**config.mk**
```make
export PLATFORM = asap7
export DESIGN_NAME = irq_edge_capture
export DESIGN_NICKNAME = d
export VERILOG_FILES = /design/src/rtl/irq_edge_capture.sv
export SDC_FILE = /design/constraint.sdc
export NUM_CORES = 1
export LEC_CHECK = 0
export ABC_AREA = 1
export BUFFER_PORTS_ARGS = -buffer_cell BUFx2_ASAP7_75t_R
export CELL_PAD_IN_SITES_DETAIL_PLACEMENT = 1
export CELL_PAD_IN_SITES_GLOBAL_PLACEMENT = 2
export CORE_MARGIN = 1
export CORE_UTILIZATION = 42
export CORNER = BC
export CTS_CLUSTER_SIZE = 10
export DETAILED_ROUTE_END_ITERATION = 8
export PLACE_DENSITY = 0.91
export SYNTH_ARGS = -nofsm -noshare
export SYNTH_HDL_FRONTEND = slang
export SYNTH_SLANG_ARGS = --single-unit
export TNS_END_PERCENT = 50
```
**constraint.sdc**
```tcl
# times in ps, capacitances in fF
create_clock -name C -period 250 [get_ports C]
set_input_delay 12.5 -clock C [delete_from_list [all_inputs] [get_ports C]]
set_output_delay 12.5 -clock C [all_outputs]
set_load 3 [all_outputs]
```
**src/rtl/irq_edge_capture.sv**
```systemverilog
// Interrupt front-end for KCPSM3: synchronises async lines, latches rising edges
// as pending flags, exposes mask/status/clear/raw on the I/O bus and runs the handshake.
module irq_edge_capture #(
  parameter int unsigned WIDTH       = 8,
  parameter int unsigned SYNC_STAGES = 2,
  parameter logic [7:0]  STATUS_ADDR = 8'h10,
  parameter logic [7:0]  MASK_ADDR   = 8'h11,
  parameter logic [7:0]  CLEAR_ADDR  = 8'h12,
  parameter logic [7:0]  RAW_ADDR    = 8'h13
) (
  input  logic             C,
  input  logic             CLR,
  input  logic [WIDTH-1:0] din,
  input  logic [7:0]       port_id,
  input  logic             write_strobe,
  input  logic             read_strobe,
  input  logic [7:0]       out_port,
  output logic [7:0]       in_port,
  output logic             interrupt,
  input  logic             interrupt_ack
);

  localparam int unsigned BUS_W = 8;

  typedef enum logic [1:0] {
    IDLE    = 2'd0,
    REQ     = 2'd1,
    SERVICE = 2'd2
  } state_t;

  logic [WIDTH-1:0] sync_q [SYNC_STAGES];
  logic [WIDTH-1:0] s;
  logic [WIDTH-1:0] prev;
  logic [WIDTH-1:0] edge_det;
  logic [WIDTH-1:0] pending;
  logic [WIDTH-1:0] mask;
  logic [WIDTH-1:0] clr_mask;
  logic [BUS_W-1:0] rd_data;
  logic             wr_clear;
  logic             wr_mask;
  logic             req;
  logic             irq_next;
  state_t           state;
  state_t           next_state;

  // Reads are non-destructive, so the read qualifier carries no function here.
  logic unused_ok;
  assign unused_ok = ^{read_strobe, out_port};

  // Metastability chain; only the last stage is ever consumed.
  always_ff @(posedge C or posedge CLR) begin
    if (CLR) begin
      for (int unsigned i = 0; i < SYNC_STAGES; i++) begin
        sync_q[i] <= '0;
      end
    end else begin
      sync_q[0] <= din;
      for (int unsigned i = 1; i < SYNC_STAGES; i++) begin
        sync_q[i] <= sync_q[i-1];
      end
    end
  end

  assign s        = sync_q[SYNC_STAGES-1];
  assign edge_det = s & ~prev;
  assign wr_clear = write_strobe && (port_id == CLEAR_ADDR);
  assign wr_mask  = write_strobe && (port_id == MASK_ADDR);
  assign clr_mask = wr_clear ? out_port[WIDTH-1:0] : '0;
  assign req      = |(pending & mask);

  always_comb begin
    rd_data = '0;
    if (port_id == STATUS_ADDR) begin
      rd_data = BUS_W'(pending);
    end else if (port_id == MASK_ADDR) begin
      rd_data = BUS_W'(mask);
    end else if (port_id == RAW_ADDR) begin
      rd_data = BUS_W'(s);
    end
  end

  // A new edge beats a same-cycle clear so no event is ever dropped.
  always_ff @(posedge C or posedge CLR) begin
    if (CLR) begin
      prev    <= '0;
      pending <= '0;
      mask    <= '0;
      in_port <= '0;
    end else begin
      prev    <= s;
      pending <= (pending & ~clr_mask) | edge_det;
      if (wr_mask) begin
        mask <= out_port[WIDTH-1:0];
      end
      in_port <= rd_data;
    end
  end

  always_ff @(posedge C or posedge CLR) begin
    if (CLR) begin
      state     <= IDLE;
      interrupt <= 1'b0;
    end else begin
      state     <= next_state;
      interrupt <= irq_next;
    end
  end

  // SERVICE waits for software to touch clear/mask before a re-raise is allowed.
  always_comb begin
    next_state = state;
    irq_next   = 1'b0;
    case (state)
      IDLE: begin
        if (req) begin
          next_state = REQ;
        end
      end
      REQ: begin
        if (interrupt_ack) begin
          next_state = SERVICE;
        end else if (!req) begin
          next_state = IDLE;
        end
      end
      SERVICE: begin
        if (wr_clear || wr_mask || !req) begin
          next_state = IDLE;
        end
      end
      default: begin
        next_state = IDLE;
      end
    endcase
    irq_next = (next_state == REQ);
  end

endmodule

```
Yosys cells after proc, flatten, opt, wreduce, memory -nomap -nowiden
Cells that the tools add are included.
{"block": "classes", "n_reduce_logical": 7, "mux": 9, "addsub": 0, "multipliers": 0, "n_shift": 0, "eq_ne": 7, "n_lt_le_gt_ge": 0, "div_mod_pow": 0, "n_bitwise": 6}
{"op": "8-bit by 5-bit == test with 1-bit output, second input constant", "n": 4}
{"op": "8-bit 2-to-1 mux", "n": 4}
{"op": "8-bit bitwise AND", "n": 3}
{"op": "8-bit inverter", "n": 2}
{"op": "2-bit 2-to-1 mux", "n": 4}
{"op": "8-bit bitwise OR", "n": 1}
{"op": "8-bit OR reduction", "n": 1}
{"op": "2-bit one-hot mux with 3 select lines", "n": 1}
{"op": "2-bit by 1-bit == test with 1-bit output, second input constant", "n": 2}
{"op": "2-bit == test, second input constant", "n": 1}
{"op": "1-bit logical AND", "n": 2}
{"op": "2-bit logical NOT", "n": 1}
{"op": "1-bit logical OR", "n": 2}
{"op": "1-bit logical NOT", "n": 1}
{"block": "totals", "wordCells": 37, "ram_bits": 0, "reg_bits": 51, "out_inout_bits": 9, "latch_bits": 0, "in_bits": 29, "memories": 0, "rom_bits": 0}

Depth between registers and ports, before layout
Gate-level depths: netlist of run 1.
{"block": "depth", "depth_word": 7, "ltp_mapped": 9, "mapped_depth_nobuf": 8}

Worst setup path before layout of run 1
No wires, ideal clock.
{"block": "synth_path", "path_kind": "input to register", "from": "input port_id[0]", "to": "register mask[0]", "setup_ps": 14.6, "t_arrival_ps": 119.9, "setup_slack_ps": 115.5, "path_stages": 7, "t_required_ps": 235.4, "path_buffers": 1, "cell_sequence": "INVx2 -> NOR2x2 -> NAND2x2 -> NOR2x2 -> NAND2x2 -> BUFx6f -> OA21x2"}
{"block": "synth_between", "elab_chain_cells": 2}
{"item": "from (decl)", "line": "14", "text": "input logic [7:0] port_id,"}
{"item": "8-bit by 5-bit == test with 1-bit output", "line": "67", "text": "assign wr_mask = write_strobe && (port_id == MASK_ADDR);"}
{"item": "1-bit logical AND", "line": "67"}
{"item": "to (signal assigned)", "line": "93", "text": "mask <= out_port[WIDTH-1:0];"}
{"item": "to (decl)", "line": "36", "text": "logic [WIDTH-1:0] mask;"}
Every way passes these cells.
A chain may end at the register's enable or synchronous reset.

Final worst setup path of run 1
{"block": "layout_path", "from": "register mask[1]", "to": "register state[1]"}
{"block": "layout_between", "elab_chain_cells": 6, "elab_cells_between_ends": 9, "classes_between": "mux (5); bitwise (1); reduce/logical (3)"}
{"item": "8-bit bitwise AND (*)", "line": "69", "text": "assign req = |(pending & mask);"}
{"item": "8-bit OR reduction (*)", "line": "69"}
{"item": "1-bit logical NOT", "line": "127", "text": "if (wr_clear || wr_mask || !req) begin"}
{"item": "1-bit logical OR", "line": "127"}
{"item": "2-bit 2-to-1 mux", "line": "127"}
{"item": "2-bit one-hot mux with 3 select lines (*)", "line": "113", "text": "case (state)"}
{"item": "net next_state[1]", "line": "44", "text": "state_t next_state;"}
{"item": "to (signal assigned)", "line": "104", "text": "state <= next_state;"}
{"item": "to (decl)", "line": "43", "text": "state_t state;"}
The timed path passes the listed nets; every way through them passes the cells marked *.

==> results of run 1 <==
## timing repair
| action | CTS | global route |
|---|---|---|
| hold buffers | 42 | 11 |
| endpoints found under the hold margin | 26 | 20 |
| gates resized for setup | 0 | 0 |
| endpoints found under the setup margin | 0 | 0 |
## cell families after synthesis
| group | count (synthesis) | share of synthesized area [%] |
|---|---|---|
| AND/OR/NAND/NOR | 87 | 26.0 |
| flip-flops | 50 | 59.6 |
| buffers and inverters | 35 | 5.55 |
| AO/OA/AOI/OAI | 27 | 8.71 |
| other | 1 | 0.137 |
## worst max-delay path by stage
stage	end	slack (ps)
2_1_floorplan	mask[0]	115
3_3_place_gp	mask[0]	67
3_5_place_dp	mask[0]	65
4_1_cts	state[1]	102
5_1_grt	state[1]	96
6_report	state[1]	102
## stage by stage
stage	area (sq um)	power, mW	utilization, %	hold WS [ps]
2_1_floorplan	34.0	0.328	-	2.53
3_3_place_gp	38.1	0.349	52.7	13.5
3_5_place_dp	38.1	0.350	52.7	13.6
4_1_cts	41.9	0.505	57.9	0.203
5_1_grt	42.7	0.524	59.0	5.26
6_report	42.7	0.506	59.0	7.08
## layout make-up
cell class	instances	area [sq um]
well taps	62	1.81
fillers	539	29.6
clock inverters	2	0.146
flip-flops and latches	50	19.0
repair buffers	90	6.58
multi-input cells	114	11.1
tie cells	50	2.19
clock buffers	6	0.539
inverters	32	1.43
## registers in the layout, indices dropped and copies added, names as in the netlist
register  count
in_port       8
mask          8
pending       8
prev          8
s             8
sync_q        8
state         2
## metal layers
| metal | vias up | track usage [%] |
|---|---|---|
| M1 | 843 | - |
| M2 | 1166 | 13.7 |
| M3 | 68 | 15.0 |
| M4 | 17 | 2.31 |
| M5 | 0 | 1.84 |
| M6 | 0 | 0 |
| M7 | - | 0 |
## power groups by stage
| stage | clock (mW) | combinational, mW | sequential, mW |
|---|---|---|---|
| after global routing | 0.157 | 0.102 | 0.264 |
| after CTS | 0.149 | 0.0932 | 0.263 |
| after global placement | 0 | 0.0784 | 0.270 |
| after floorplan | 0 | 0.0581 | 0.270 |
| after detailed placement | 0 | 0.0790 | 0.271 |
| final | 0.146 | 0.0969 | 0.263 |
## worst max-delay path: cells and delay by family, from the launching register on
family           cells  cell delay (ps)
AND/OR/NAND/NOR      6               67
flip-flops           1               57
AO/OA/AOI/OAI        1                9
## placed cells by master, fill, tap and decap left out
master / n
NOR2x1: 41
TIEHIx1: 50
BUFx8: 1
BUFx3: 1
INVx1: 30
INVx2: 2
NOR3x2: 1
AOI21x1: 10
OR4x1: 8
INVx3: 2
BUFx2: 94
DFFASRHQNx1: 50
NOR2x2: 3
OA21x2: 8
NAND2x2: 3
NAND2x1: 30
AND3x1: 1
AO21x1: 9
==> results.toml, run 1 <==
[timing]
hold_viol_final = 0
setup_slack_ps = 102
min_period_over_period_pct = 59.1
setup_tns_ps = 0
worst_pin_slew_ps = 109
fmax_ghz = 6.77
maxSlewViolCount = 0
finalSetupViolCount = 0
rsz0062_at_grt = "no"
max-slew-margin-rel_pct = 65.8
skew_ps = 5.36
period_needed_ps = 148

[placed_design]
port_buffers = 36
dpl.hpwl_um = 391
dp_cells = 345
place_congestion = 0.521
dpl_worst_slack_ps = 65.3

[worst_setup_path]
r2r_start = "mask[1]"
critPathArrivalTime_ps = 176
critical_path_class = "reg -> reg"
cp_max_fo = 3
crit_top_cell = "NOR2x1"
r2r-end = "state[1]"
rrSetupSlack_ps = 102
cp_cell_sequence = "NOR2x1 > NOR2x1 > NAND2x1 > NOR2x1 > NOR2x1 > NAND2x1 > AOI21x1"
slowest_delay_ps = 57
startpoint_type = "flip-flop"
cp.required_ps = 278
cpMaxStageDelayCell = "DFFASRHQNx1"
end_kind = "flip-flop"
r2r_cells = 7
worstSetupStartpoint = "mask[1]"

[clocking]
cts_root_buf = "BUFx2"
clockBufferDepth = 2
htree_levels = 2
tritoncts = "built"
cts_setup_buffers = 0
clkTransAtPathRegs_ps = 34
clock_latency_ps = 42
clkSinkCount = 50
cts_buffers = 5

[routing]
wl_m3_um = 312
routed_wl_um = 594
drt_iter0_drc = 21
routed_via_density = 5.16
wl_m4_um = 40
vias = 2094
top_layer_used = "M5"
drc = 0
drtPass1Iterations = 3
wire_per_inst_um = 1.46
ant_nets = 0
wl_m2_um = 225

[yosys]
ys_warn_count = 1
synth_most_common_cell = "DFFASRHQNx1"
ys_seq_elements = 50
syn-cell-area_sq_um = 31.8
async_flop_share_pct = 100
synth_commonest_cells = "DFFASRHQNx1, NOR2x1, INVx1, NAND2x1, AOI21x1"
avgSynthCellArea_sq_um = 0.159
yosys-top-cells-area = "DFFASRHQNx1, NOR2x1, NAND2x1"
yosys_most_used_dff = "DFFASRHQNx1"
ys_seq_area_share_pct = 59.6
netlist_instances = 200
synth.top_cell.area_share_pct = 59.6
synth_top_area_cell = "DFFASRHQNx1"
synth_cell_types = 17

[layout]
final_nets = 372
area_growth_pct = 34.2
final_cells = 406
drive_gt1_share_pct = 33.4
diodes = 0

[outcome]
run_status = "finished, final reports clean"

[floorplan]
die_w_um = 10.7
core_area_sq_um = 72.3
die_area_sq_um = 115
num_rows = 31
ios = 38
dieHeight_um = 10.7
initial_utilization_pct = 44.0

[flow_run]
drv_cap = 0

[worst_hold_path]
hold_class = "in -> reg"
hold_end = "mask[1]"
worstHoldStart = "out_port[1]"
hold_depth = 4

[global_route]
grt-ovfl-total = 0
grt_max_degree = 51
grt_pass1_vias = 2226
grt_use_total_pct = 6.78
grt_pass1_wl_um = 974

[pwr]
switching_share_pct = 31.4
cellInternalPower_mw = 0.348
power.share.sequential_pct = 52.0
p_leak_nw = 19.4
power_density_nw_per_um2 = 11900
vdd.ir_drop.worst_v = 0.00359
p_clk_share_pct = 28.9
combPwrFrac_pct = 19.1
p_sw_mw = 0.159
Note: power is estimated with default switching activity, not from simulation.
==> inputs of run 2 (changes only) <==
CORE_UTILIZATION = 35   (was 42)
PLACE_DENSITY = 0.82   (was 0.91)
clock period = 130 ps   (was 250 ps; I/O delays follow)
==> run 2 against run 1 <==
Effect of this change:
- the flow now finishes with violations (setup timing)
- fmax is 9.2% higher
- critical path type unchanged
- register-to-register slack lost 110 ps
- largest power group unchanged
- non-clock buffer count up 29
==> results.toml, run 2 (synthesis results as in run 1) <==
[outcome]
violations = "setup timing"
run_status = "complete, but fails checks"

[clocking]
cts_buffers = 5
clock_latency_ps = 42
tritoncts = "built"
clkSinkCount = 50
clkTransAtPathRegs_ps = 33
clockBufferDepth = 2
cts_root_buf = "BUFx2"
cts_setup_buffers = 0
htree_levels = 2

[global_route]
grt_pass1_wl_um = 1050
grt-ovfl-total = 0
grt_max_degree = 51
grt_use_total_pct = 6.09
grt_pass1_vias = 2316

[timing]
maxSlewViolCount = 0
fin_hold_ws_ps = 2.51
rsz0062_at_grt = "yes"
worst_pin_slew_ps = 65.0
finalSetupViolCount = 1
min_period_over_period_pct = 104
max-slew-margin-rel_pct = 79.7
period_needed_ps = 135
setup_slack_ps = -5.25
hold_viol_final = 0
setup_tns_ps = -5.25
skew_ps = 4.46
fmax_ghz = 7.39

[routing]
drc = 0
wire_per_inst_um = 1.41
drtPass1Iterations = 3
ant_nets = 0
drt_iter0_drc = 26
vias = 2232
routed_via_density = 5.04
routed_wl_um = 626

[layout]
diodes = 0
final_common_cell = "BUFx2"
final_cells = 443
area_growth_pct = 44.3
drive_gt1_share_pct = 38.9
final_core_util_pct = 51.1
final_cell_mix = "BUFx2, DFFASRHQNx1, TIEHIx1"
final_nets = 401

[pwr]
vdd.ir_drop.worst_v = 0.00670
power_mw = 1.04
power_density_nw_per_um2 = 22600
p_leak_nw = 23.3

[worst_setup_path]
cp_max_fo = 2
critPathArrivalTime_ps = 164
end_kind = "flip-flop"
startpoint_type = "flip-flop"
cp.required_ps = 159
critical_path_class = "reg -> reg"

[floorplan]
die_w_um = 11.5
dieHeight_um = 11.5
core_area_sq_um = 89.8
num_rows = 35
die_area_sq_um = 133
initial_utilization_pct = 35.4
ios = 38

[placed_design]
place_congestion = 0.534
dp_cells = 380
port_buffers = 36
dpl.hpwl_um = 429

[flow_run]
drv_cap = 0

[worst_hold_path]
hold_class = "in -> reg"
-- run 2: cell types whose count changed in the layout (fill, tap and decap cells not counted) --
cell    change
INVx4       +1
BUFx3      +22
BUFx2       +2
INVx2       +1
BUFx6f      +5
INVx3       -2
INVx1       -1
BUFx12      +1
-- run 2: critical path, stage by stage, from the launching register on --
cell,delay (ps)
DFFASRHQNx1,50
NOR2x1,11
NOR2x1,11
NAND2x1,12
NOR2x1,12
NOR2x1,10
NAND2x1,9
AOI21x1,8
-- run 2: what timing repair did --
action,CTS,global route
endpoints found under the setup margin,1,3
hold buffers,54,1
pin swaps,0,1
gates resized for setup,0,1
endpoints found under the hold margin,76,1
-- run 2: routing by layer --
layer | up-vias | GRT usage (%) | wire [um]
M1 | 901 | - | -
M2 | 1236 | 13.1 | 260
M3 | 79 | 12.8 | 311
M4 | 16 | 2.06 | 39
M7 | - | 0 | 0
M5 | 0 | 1.61 | 15
M6 | 0 | 0 | 0
-- run 2: stage by stage --
stage	instance area [sq um]	setup slack, ps
finish	45.9	-5.25
global route	45.9	-11.3
CTS	45.8	-5.61
detailed placement	41.0	-14.3
global placement	41.0	-13.2
floorplan	34.0	-3.00
-- run 2: final timing paths --
check,slack [ps],to,startpoint,cells after the start
setup / recovery,-5,state[1],pending[7],7
hold / removal,3,mask[0],out_port[0],4
setup reg to reg,-5,state[1],pending[7],7
hold reg to reg,31,s[3],sync_q[11],1
max in group asynchronous,100,prev[3],CLR,5
min in group asynchronous,5,s[1],CLR,5
-- run 2: final cells by class --
class                           count  area (sq um)
Clock buffer                        7         0.773
Clock inverter                      1        0.0875
Fill cell                         657          43.9
Inverter                           32          1.44
Multi-Input combinational cell    114          11.1
Sequential cell                    50          19.0
Tap cell                           70          2.04
Tie cell                           50          2.19
Timing Repair Buffer              119          9.37
-- run 2: where the power goes --
group	internal, mW	leakage [nW]	switching [mW]	total (mW)
Combinational	0.0915	16.6	0.112	0.203
Sequential	0.491	5.97	0.0127	0.504
Clock	0.145	0.663	0.185	0.330
Total	0.728	23.3	0.310	1.04
==> inputs of run 3 (changes only) <==
--- a/config.mk
+++ b/config.mk
@@ -11,9 +11,9 @@
 export CELL_PAD_IN_SITES_GLOBAL_PLACEMENT = 2
 export CORE_MARGIN = 1
-export CORE_UTILIZATION = 35
+export CORE_UTILIZATION = 39
 export CORNER = BC
 export CTS_CLUSTER_SIZE = 10
 export DETAILED_ROUTE_END_ITERATION = 8
-export PLACE_DENSITY = 0.82
+export PLACE_DENSITY = 0.86
 export SYNTH_ARGS = -nofsm -noshare
 export SYNTH_HDL_FRONTEND = slang
==> constraint.sdc (replaced) <==
# times in ps, capacitances in fF
create_clock -name C -period 145 [get_ports C]
set_input_delay 21.75 -clock C [delete_from_list [all_inputs] [get_ports C]]
set_output_delay 21.75 -clock C [all_outputs]
set_load 3 [all_outputs]
==> run 3 against run 2 <==
Effect of this change:
- core utilization up 3.8 points
- final area decreased by 4.4%
- power is 12% lower
- flip-flop and latch count unchanged
- fmax shrank 3.4%
- the flow now finishes without violations
- critical path depth is the same
- first-iteration DRC count decreased by 27%
==> results.toml, run 3 (synthesis results as in run 1) <==
[global_route]
grt-ovfl-total = 0
grt_use_total_pct = 6.25
grt_max_degree = 51
grt_pass1_vias = 2196
grt_pass1_wl_um = 976

[outcome]
run_status = "finished, final reports clean"

[layout]
drive_gt1_share_pct = 34.7
final_nets = 377
final_core_util_pct = 54.9
final_cells = 415
seq_area_sq_um = 19.0
multi_input_area_sq_um = 11.1
final_cell_mix = "BUFx2, DFFASRHQNx1, TIEHIx1"
area_growth_pct = 37.9
final_common_cell = "BUFx2"
fillerInstances = 589
diodes = 0

[routing]
ant_nets = 0
wire_per_inst_um = 1.36
routed_via_density = 5.11
drtPass1Iterations = 3
drt_iter0_drc = 19
vias = 2122
routed_wl_um = 564
drc = 0

[placed_design]
dp_cells = 373
dpl.hpwl_um = 400
place_congestion = 0.532
port_buffers = 36

[timing]
period_needed_ps = 140
hold_viol_final = 0
fmax_ghz = 7.14
min_period_over_period_pct = 96.6
maxSlewViolCount = 0
max-slew-margin-rel_pct = 80.9
worst_pin_slew_ps = 61.0
skew_ps = 3.42
rsz0062_at_grt = "no"
finalSetupViolCount = 0

[worst_setup_path]
r2r_start = "pending[7]"
cp.required_ps = 173
end_kind = "flip-flop"
critPathArrivalTime_ps = 168
cp_max_fo = 2
worstSetupStartpoint = "pending[7]"
startpoint_type = "flip-flop"
critical_path_class = "reg -> reg"

[pwr]
vdd.ir_drop.worst_v = 0.00565
power_density_nw_per_um2 = 20800
p_leak_nw = 21.7

[clocking]
clkSinkCount = 50
clkTransAtPathRegs_ps = 30
clockBufferDepth = 2
cts_root_buf = "BUFx2"
clock_latency_ps = 41
htree_levels = 2
cts_buffers = 5
tritoncts = "built"

[floorplan]
num_rows = 33
core_area_sq_um = 79.9
ios = 38
initial_utilization_pct = 39.8
die_w_um = 11.0
die_area_sq_um = 122
dieHeight_um = 11.0

[flow_run]
drv_cap = 0

[worst_hold_path]
worstHoldStart = "write_strobe"
hold_class = "in -> reg"
==> run 3: final timing paths <==
path / end / slack, ps / cells past startpoint
worst max-delay path: state[1] / 5 / 7
worst min register to register: s[0] / 29 / 1
min in group asynchronous: sync_q[11] / 11 / 4
max in group asynchronous: s[7] / 114 / 4
worst min-delay path: state[1] / 6 / 4
worst max register to register: state[1] / 5 / 7
==> run 3: stage by stage <==
step | area (sq um) | TNS (ps) | power (mW) | worst slack, ps | hold WS, ps
after floorplan | 34.0 | 0 | 0.566 | 1.21 | 11.8
after global routing | 43.9 | 0 | 0.944 | 0.0241 | 3.39
after global placement | 40.5 | -94.1 | 0.611 | -12.1 | 22.8
after CTS | 43.9 | 0 | 0.919 | 3.89 | 4.73
after detailed placement | 40.5 | -117 | 0.613 | -15.2 | 22.9
final | 43.9 | 0 | 0.912 | 4.92 | 5.73
==> run 3: routing by layer <==
| layer | track usage (%) | wire [um] |
|---|---|---|
| M5 | 1.71 | 13 |
| M2 | 13.8 | 234 |
| M7 | 0 | 0 |
| M6 | 0 | 0 |
| M4 | 2.27 | 42 |
| M3 | 12.8 | 273 |
==> run 3: report_power, final <==
part / total (mW) / switching [mW] / internal [mW]
combinational: 0.169 / 0.0963 / 0.0727
clock: 0.291 / 0.158 / 0.134
sequential: 0.452 / 0.0115 / 0.440
==> run 3: area by class of cell <==
class,instances,area share [%]
sequential,50,43.2
clock buffer,8,1.93
multi-input combinational,114,25.2
tap,66,4.39
inverter,32,3.29
timing repair buffer,95,17.0
tie,50,4.99
==> run 3: what timing repair did <==
item | in CTS | in global routing
hold buffers | 34 | 0
gates resized for setup | 0 | 1
setup buffers | 0 | 0
endpoints found under the hold margin | 43 | 0
endpoints found under the setup margin | 0 | 1
==> run 3: critical path: stages (launching register included) <==
cell	delay, ps
DFFASRHQNx1	50
NOR2x1	12
NOR2x1	10
NAND2x1	12
NOR2x1	14
NOR2x1	10
NAND2x1	8
AOI21x1	9
